==> config.mk <==
export PLATFORM = asap7
export DESIGN_NAME = jtag_tap_param
export DESIGN_NICKNAME = d
export VERILOG_FILES = /design/src/rtl/jtag_tap_param.sv
export SDC_FILE = /design/constraint.sdc
export NUM_CORES = 1
export LEC_CHECK = 0
export ABC_AREA = 1
export ABC_CLOCK_PERIOD_IN_PS = 250
export BUFFER_PORTS_ARGS = -buffer_cell BUFx2_ASAP7_75t_R
export CORE_MARGIN = 1.5
export CORE_UTILIZATION = 49
export CORNER = TC
export CTS_CLUSTER_SIZE = 40
export DETAILED_ROUTE_END_ITERATION = 10
export PLACE_DENSITY = 0.72
export SYNTH_ARGS = -nofsm -noshare
export SYNTH_HDL_FRONTEND = slang
export SYNTH_SLANG_ARGS = --single-unit
==> constraint.sdc <==
# times in ps, capacitances in fF
create_clock -name TCK -period 250 [get_ports TCK]
set_input_delay 37.5 -clock TCK [delete_from_list [all_inputs] [get_ports TCK]]
set_output_delay 37.5 -clock TCK [all_outputs]
set_load 2 [all_outputs]
==> src/rtl/jtag_tap_param.sv <==
// IEEE 1149.1 TAP controller: 16-state TCK FSM, IR_WIDTH instruction register,
// BYPASS / IDCODE / USER data registers with parallel capture and update.
module jtag_tap_param #(
    parameter int unsigned IR_WIDTH     = 4,
    parameter int unsigned DR_WIDTH     = 8,
    parameter logic [31:0] IDCODE_VAL   = 32'h1234_5679,
    parameter int unsigned IDCODE_INSTR = 1,
    parameter int unsigned USER_INSTR   = 2
) (
    input  logic                TCK,
    input  logic                TRST,
    input  logic                TMS,
    input  logic                TDI,
    output logic                TDO,
    output logic                TDO_EN,
    output logic [3:0]          tap_state,
    output logic [IR_WIDTH-1:0] ir_out,
    input  logic [DR_WIDTH-1:0] dr_in,
    output logic [DR_WIDTH-1:0] dr_out,
    output logic                dr_update
);

    // state | meaning
    // TLR   | test-logic-reset (F)     RTI   | run-test/idle (C)
    // SELDR | select-DR scan (7)       SELIR | select-IR scan (4)
    // CAPDR | capture-DR (6)           CAPIR | capture-IR (E)
    // SHDR  | shift-DR (2)             SHIR  | shift-IR (A)
    // EX1DR | exit1-DR (1)             EX1IR | exit1-IR (9)
    // PAUDR | pause-DR (3)             PAUIR | pause-IR (B)
    // EX2DR | exit2-DR (0)             EX2IR | exit2-IR (8)
    // UPDDR | update-DR (5)            UPDIR | update-IR (D)
    typedef enum logic [3:0] {
        EX2DR = 4'h0, EX1DR = 4'h1, SHDR  = 4'h2, PAUDR = 4'h3,
        SELIR = 4'h4, UPDDR = 4'h5, CAPDR = 4'h6, SELDR = 4'h7,
        EX2IR = 4'h8, EX1IR = 4'h9, SHIR  = 4'hA, PAUIR = 4'hB,
        RTI   = 4'hC, UPDIR = 4'hD, CAPIR = 4'hE, TLR   = 4'hF
    } state_e;

    localparam logic [IR_WIDTH-1:0] IR_IDCODE  = IR_WIDTH'(IDCODE_INSTR);
    localparam logic [IR_WIDTH-1:0] IR_USER    = IR_WIDTH'(USER_INSTR);
    localparam logic [IR_WIDTH-1:0] IR_CAPTURE = IR_WIDTH'(1);
    localparam logic [IR_WIDTH-1:0] IR_ONES    = '1;

    state_e state_q, state_d;

    logic [IR_WIDTH-1:0] ir_sr_q, ir_sr_d;
    logic [IR_WIDTH-1:0] ir_q, ir_d;
    logic                byp_q, byp_d;
    logic [31:0]         id_sr_q, id_sr_d;
    logic [DR_WIDTH-1:0] user_sr_q, user_sr_d;
    logic [DR_WIDTH-1:0] dr_out_q, dr_out_d;
    logic                tdo_q, tdo_d;
    logic                tdo_en_q, tdo_en_d;

    logic in_tlr, cap_ir, sh_ir, upd_ir, cap_dr, sh_dr, upd_dr;
    logic sel_idcode, sel_user, sel_bypass;
    logic tdo_bit;

    always_ff @(posedge TCK or negedge TRST) begin
        if (!TRST) state_q <= TLR;
        else       state_q <= state_d;
    end

    always_comb begin
        state_d = state_q;
        case (state_q)
            TLR:   state_d = TMS ? TLR   : RTI;
            RTI:   state_d = TMS ? SELDR : RTI;
            SELDR: state_d = TMS ? SELIR : CAPDR;
            CAPDR: state_d = TMS ? EX1DR : SHDR;
            SHDR:  state_d = TMS ? EX1DR : SHDR;
            EX1DR: state_d = TMS ? UPDDR : PAUDR;
            PAUDR: state_d = TMS ? EX2DR : PAUDR;
            EX2DR: state_d = TMS ? UPDDR : SHDR;
            UPDDR: state_d = TMS ? SELDR : RTI;
            SELIR: state_d = TMS ? TLR   : CAPIR;
            CAPIR: state_d = TMS ? EX1IR : SHIR;
            SHIR:  state_d = TMS ? EX1IR : SHIR;
            EX1IR: state_d = TMS ? UPDIR : PAUIR;
            PAUIR: state_d = TMS ? EX2IR : PAUIR;
            EX2IR: state_d = TMS ? UPDIR : SHIR;
            UPDIR: state_d = TMS ? SELDR : RTI;
            default: state_d = TLR;
        endcase
    end

    always_comb begin
        in_tlr    = (state_q == TLR);
        cap_ir    = (state_q == CAPIR);
        sh_ir     = (state_q == SHIR);
        upd_ir    = (state_q == UPDIR);
        cap_dr    = (state_q == CAPDR);
        sh_dr     = (state_q == SHDR);
        upd_dr    = (state_q == UPDDR);
        dr_update = upd_dr && sel_user;
    end

    // All-ones always means BYPASS; IDCODE wins if both opcodes coincide.
    always_comb begin
        sel_idcode = (ir_q != IR_ONES) && (ir_q == IR_IDCODE);
        sel_user   = (ir_q != IR_ONES) && (ir_q == IR_USER) && !sel_idcode;
        sel_bypass = !sel_idcode && !sel_user;
    end

    always_comb begin
        ir_sr_d   = ir_sr_q;
        ir_d      = ir_q;
        byp_d     = byp_q;
        id_sr_d   = id_sr_q;
        user_sr_d = user_sr_q;
        dr_out_d  = dr_out_q;
        if (in_tlr) begin
            ir_sr_d  = IR_IDCODE;
            ir_d     = IR_IDCODE;
            dr_out_d = '0;
        end else begin
            if (cap_ir) ir_sr_d = IR_CAPTURE;
            if (sh_ir)  ir_sr_d = {TDI, ir_sr_q[IR_WIDTH-1:1]};
            if (upd_ir) ir_d    = ir_sr_q;
            if (cap_dr) begin
                if (sel_bypass) byp_d     = 1'b0;
                if (sel_idcode) id_sr_d   = IDCODE_VAL;
                if (sel_user)   user_sr_d = dr_in;
            end
            if (sh_dr) begin
                if (sel_bypass) byp_d     = TDI;
                if (sel_idcode) id_sr_d   = {TDI, id_sr_q[31:1]};
                // Concatenate-and-shift keeps DR_WIDTH==1 legal.
                if (sel_user)   user_sr_d = DR_WIDTH'({TDI, user_sr_q} >> 1);
            end
            if (dr_update) dr_out_d = user_sr_q;
        end
    end

    always_ff @(posedge TCK or negedge TRST) begin
        if (!TRST) begin
            ir_sr_q   <= IR_IDCODE;
            ir_q      <= IR_IDCODE;
            byp_q     <= 1'b0;
            id_sr_q   <= '0;
            user_sr_q <= '0;
            dr_out_q  <= '0;
        end else begin
            ir_sr_q   <= ir_sr_d;
            ir_q      <= ir_d;
            byp_q     <= byp_d;
            id_sr_q   <= id_sr_d;
            user_sr_q <= user_sr_d;
            dr_out_q  <= dr_out_d;
        end
    end

    always_comb begin
        if (sh_ir)           tdo_bit = ir_sr_q[0];
        else if (sel_idcode) tdo_bit = id_sr_q[0];
        else if (sel_user)   tdo_bit = user_sr_q[0];
        else                 tdo_bit = byp_q;
    end

    always_comb begin
        tdo_d    = tdo_q;
        tdo_en_d = 1'b0;
        if (in_tlr) begin
            tdo_d = 1'b0;
        end else if (sh_ir || sh_dr) begin
            tdo_d    = tdo_bit;
            tdo_en_d = 1'b1;
        end
    end

    // TDO launches on the falling edge so the board samples it on the next rise.
    always_ff @(negedge TCK or negedge TRST) begin
        if (!TRST) begin
            tdo_q    <= 1'b0;
            tdo_en_q <= 1'b0;
        end else begin
            tdo_q    <= tdo_d;
            tdo_en_q <= tdo_en_d;
        end
    end

    assign TDO       = tdo_q;
    assign TDO_EN    = tdo_en_q;
    assign tap_state = state_q;
    assign ir_out    = ir_q;
    assign dr_out    = dr_out_q;

endmodule

==> impl_metrics.json, run 1 <==
{
  "layout-drive-gt1-share": 0.396,
  "pre_cts_ws_ps": -69.6,
  "diodes": 0,
  "gp_congestion": 0.545,
  "clkSinkCount": 63,
  "drt_iter0_markers": 109,
  "grt_max_degree": 38,
  "fp-row-count": 35,
  "violations": "setup timing",
  "setup_slack_ps": -80.7,
  "die_h_um": 12.8,
  "maxSlewViolCount": 0,
  "design_area_um2": 64.9,
  "syn_avg_cell_area_um2": 0.153,
  "p_leak_nw": 54.4,
  "yosys.area.top_type": "DFFASRHQNx1",
  "reg2reg_from": "tap_state[0]",
  "synth_area_um2": 47.1,
  "yosysTopAreaCellShare": 0.507,
  "cts-htree-levels": 3,
  "ys_seq_elements": 63,
  "routed_wl_um": 971,
  "fin_tns_setup_ps": -1562,
  "area_growth_pct": 37.9,
  "stdcell_count": 567,
  "pwr_density_cell_mw_per_mm2": 23200,
  "async_flop_share": 1.00,
  "hold_path_class": "input port to register",
  "hpwl_um": 603,
  "cts_root_buf": "BUFx2",
  "die_area_um2": 164,
  "synth_common_cells": "63 x DFFASRHQNx1, 40 x INVx1, 38 x OAI21x1",
  "cp.arrival_ps": 293,
  "whs_endpoint": "user_sr_q[5]",
  "cp-end-kind": "output port",
  "grt_pass1_vias": 3290,
  "cp_max_fo": 2,
  "min_from": "dr_in[5]",
  "clkTransAtPathRegs_ps": 39,
  "numCtsBuffers": 9,
  "insertion_delay_ps": 67,
  "place_area_um2": 56.9,
  "grt_setup_unrepaired": "yes",
  "crit_required_ps": 213,
  "synth_most_common_cell": "DFFASRHQNx1",
  "nets": 504,
  "dpl.cell_count": 503,
  "grt.overflow.total": 0,
  "total_power_mw": 1.51,
  "tritoncts": "built",
  "grt_pass1_wl_mm": 1.60,
  "grtUsageTotal": 0.0742,
  "ff2ff_path_depth": 8,
  "tightest_slew_ps": 117,
  "fp.dieW_um": 12.8,
  "cp-start-kind": "register",
  "slew_headroom": 0.635,
  "synthFlopType": "DFFASRHQNx1",
  "io_pins": 31,
  "synth-seq-area-share": 0.507,
  "status": "complete, but fails checks",
  "ant_nets": 0,
  "start_util": 0.510,
  "vias": 3500,
  "cap_violations": 0,
  "drt_pass1_iterations": 3,
  "r2r-end": "TDO",
  "crit_type": "register to output port",
  "io_buffers": 30,
  "synth_area_leaders": "DFFASRHQNx1 51%, OAI21x1 9.4%, AO21x1 6.1%, OA21x2 4.1%, INVx1 3.7%",
  "nFillCells": 436,
  "reg2reg_setup_slack_ps": -67,
  "wl_per_cell_um": 1.71,
  "drc_errors": 0,
  "ys_warn_count": 1,
  "vdd_drop_max_mv": 7.08,
  "setup_viol_count_final": 59,
  "avgViaCountPerCell": 6.17,
  "yosys.cell_types.count": 28,
  "final_hold_viol_count": 0,
  "cts_buffer_depth": 2,
  "whs_path_depth": 4,
  "fin_worst_skew_ps": 10.1,
  "core_area_um2": 92.4,
  "crit_start": "TDO",
  "postSynthCellCount": 308
}
## registers in the layout, indices dropped and copies added (netlist names)
signal     cells
TDO            1
user_sr_q      8
ir_out         4
byp_q          1
TDO_EN         1
dr_out         8
tap_state      4
id_sr_q       32
ir_sr_q        4
## final cells by class
cell class	count	area (um^2)	area share
inverter	45	2.38	0.0366
timing repair inverter	3	0.335	0.00516
clock buffer	9	0.656	0.0101
sequential	63	23.9	0.368
multi-input combinational	182	19.7	0.303
tie	63	2.76	0.0424
clock inverter	9	0.773	0.0119
timing repair buffer	123	12.5	0.192
tap	70	2.04	0.0314
## cells by family after synthesis
| logic type | after synthesis | share of synthesized area |
|---|---|---|
| flip-flops | 63 | 0.507 |
| other | 1 | 0.000929 |
| AND/OR/NAND/NOR | 66 | 0.132 |
| AO/OA/AOI/OAI | 116 | 0.273 |
| buffers and inverters | 62 | 0.0873 |
## cell usage in the layout, fill, tap and decap left out, drive strengths merged
cell / count
BUF: 132
DFFASRHQN: 63
TIEHI: 63
INV: 57
OAI21: 38
AO21: 33
OA21: 19
OR3: 16
NAND2: 16
AOI21: 14
NOR2: 14
AND2: 13
AOI211: 8
AND3: 6
OAI22: 2
NOR3: 1
OA22: 1
AOI22: 1
## report_power, final
part	internal [mW]	switching, mW
Combinational	0.442	0.416
Clock	0.0538	0.133
Sequential	0.383	0.0775
Total	0.879	0.626
## worst max-delay path: stages, from the launching register on
cell and delay, ps:
DFFASRHQNx1 56, INVx1 17, BUFx3 22
## per-layer routing
| metal | share of wire | vias to the layer above | wire, um | global-route usage |
|---|---|---|---|---|
| M7 | 0 | - | 0 | 0 |
| M6 | 0 | 0 | 0 | 0 |
| M5 | 0.026 | 0 | 25 | 0.0196 |
| M4 | 0.10 | 27 | 99 | 0.0193 |
| M3 | 0.50 | 219 | 490 | 0.148 |
| M2 | 0.37 | 1934 | 356 | 0.174 |
| M1 | - | 1320 | - | - |
## stage by stage
step	utilization	hold slack, ps
6_report	0.703	8.73
2_1_floorplan	-	10.8
3_3_place_gp	0.616	48.0
3_5_place_dp	0.616	46.9
5_1_grt	0.703	6.24
4_1_cts	0.689	7.88
## worst max path at each step
stage / slack [ps] / cells past startpoint / to
floorplan: -91 / 7 / TDO
global placement: -67 / 5 / TDO
detailed placement: -70 / 5 / TDO
CTS: -83 / 2 / TDO
global route: -90 / 2 / TDO
finish: -81 / 2 / TDO
## what timing repair did
item	in CTS	in global routing
gates cloned	8	1
gates resized for setup	49	25
endpoints found under the setup margin	51	63
pin swaps	14	6
setup buffers	21	9
hold buffers	12	0
endpoints found under the hold margin	18	0
Note: power is estimated with default switching activity, not from simulation.
==> inputs of run 2 (changes only) <==
--- a/config.mk
+++ b/config.mk
@@ -14,6 +14,7 @@
 export CTS_CLUSTER_SIZE = 40
 export DETAILED_ROUTE_END_ITERATION = 10
 export PLACE_DENSITY = 0.72
+export SETUP_SLACK_MARGIN = 20.0
 export SYNTH_ARGS = -nofsm -noshare
 export SYNTH_HDL_FRONTEND = slang
 export SYNTH_SLANG_ARGS = --single-unit
==> impl_metrics.json, run 2 (synthesis results as in run 1) <==
{
  "cts-htree-levels": 3,
  "fp-row-count": 35,
  "cts_buffer_depth": 2,
  "grt_pass1_vias": 3235,
  "clkTransAtPathRegs_ps": 31,
  "slew_headroom": 0.484,
  "nets": 490,
  "setup_slack_ps": -79.2,
  "layout-drive-gt1-share": 0.400,
  "cp_max_fo": 5,
  "diodes": 0,
  "drt_pass1_iterations": 3,
  "numCtsBuffers": 9,
  "grtUsageTotal": 0.0703,
  "area_growth_pct": 36.3,
  "drt_iter0_markers": 76,
  "clkSinkCount": 63,
  "m3_length_um": 498,
  "routed_wl_um": 952,
  "avgViaCountPerCell": 6.22,
  "cp-end-kind": "register",
  "cp-start-kind": "register",
  "drc_errors": 0,
  "grt_setup_unrepaired": "yes",
  "fin_worst_skew_ps": 9.54,
  "wl_m2_um": 347,
  "violations": "setup timing",
  "tritoncts": "built",
  "m4_length_um": 78,
  "wl_per_cell_um": 1.72,
  "ff2ff_path_depth": 6,
  "grt.overflow.total": 0,
  "die_h_um": 12.8,
  "ff_latch_area_um2": 23.9,
  "final_cell_mix": "63 x DFFASRHQNx1, 63 x TIEHIx1, 46 x BUFx3, 42 x BUFx2, 38 x OAI21x1",
  "hold_path_class": "input port to register",
  "crit_chain": "NOR2x2 > BUFx3 > AOI21x1 > NOR2x1 > NAND2x1 > AOI21x1",
  "io_pins": 31,
  "dpl.cell_count": 502,
  "max_flop_register": "id_sr_q",
  "io_buffers": 30,
  "stdcell_count": 553,
  "total_power_mw": 1.52,
  "start_util": 0.510,
  "vias": 3442,
  "die_area_um2": 164,
  "critPathMostFrequentCell": "AOI21x1",
  "pwr_density_cell_mw_per_mm2": 23700,
  "whs_path_depth": 3,
  "insertion_delay_ps": 67,
  "core_area_um2": 92.4,
  "crit_required_ps": 176,
  "fin_util": 0.695,
  "timing.hold.ws_ps": 5.03,
  "p_leak_nw": 52.1,
  "slowest_delay_ps": 89,
  "fp.dieW_um": 12.8,
  "cts_root_buf": "BUFx2",
  "pre_cts_ws_ps": -68.9,
  "nFillCells": 445,
  "cp_slowest_cell": "DFFASRHQNx1",
  "final_hold_viol_count": 0,
  "status": "complete, but fails checks",
  "maxSlewViolCount": 0,
  "hpwl_um": 627,
  "grt_max_degree": 50,
  "crit_type": "register to register",
  "tightest_slew_ps": 165,
  "cp.arrival_ps": 255,
  "setup_viol_count_final": 57,
  "ant_nets": 0,
  "largest_reg_flops": 32,
  "gp_congestion": 0.538,
  "vdd_drop_max_mv": 6.97,
  "multi_input_area_um2": 20.3,
  "cap_violations": 0,
  "grt_pass1_wl_mm": 1.50
}
## run 2: cell count changes in the layout (fill, tap and decap cells not counted), sizes merged
cell and delta:
BUF -8, INV -6
## run 2: power breakdown
group / internal [mW] / switching [mW]
Combinational: 0.440 / 0.421
Sequential: 0.384 / 0.0827
Clock: 0.0823 / 0.109
## run 2: what timing repair did
item	CTS	global route
hold endpoints to repair	21	0
cloned	3	0
setup endpoints to repair	64	70
resized for setup	51	22
pin swaps	13	19
setup buffers	12	9
hold buffers	10	0
## run 2: layout make-up
| type | count | share of cell area |
|---|---|---|
| Clock inverter | 4 | 0.00386 |
| Tie cell | 63 | 0.0429 |
| Inverter | 45 | 0.0377 |
| Sequential cell | 63 | 0.372 |
| Clock buffer | 14 | 0.0195 |
| Tap cell | 70 | 0.0318 |
| Timing Repair Buffer | 110 | 0.173 |
| Timing Repair inverter | 2 | 0.00341 |
| Multi-Input combinational cell | 182 | 0.316 |
## run 2: metal layers
layer,vias to the layer above,share of wire,track usage
M1,1292,-,-
M2,1949,0.36,0.156
M3,170,0.52,0.142
M4,31,0.082,0.0225
M5,0,0.029,0.0219
M6,0,0,0
M7,-,0,0
## run 2: critical path, delay by kind of cell (launching register included)
family | cells | cell delay [ps]
and+or+nand+nor | 3 | 54
buffers and inverters | 1 | 24
AOI/OAI and AO/OA | 2 | 23
DFF | 1 | 89
## run 2: final timing paths
check,from,end,slack (ps)
setup / recovery,tap_state[1],TDO,-79
hold / removal,TMS,tap_state[1],5
setup reg to reg,tap_state[1],TDO,-79
hold reg to reg,id_sr_q[20],id_sr_q[19],49
max in group asynchronous,TRST,TDO,132
min in group asynchronous,TRST,ir_sr_q[2],10
## run 2: through the flow
step,TNS [ps],area [um^2]
floorplan,-120,50.3
global placement,-304,57.2
detailed placement,-402,57.2
CTS,-1481,62.4
global route,-2717,64.2
finish,-2246,64.2
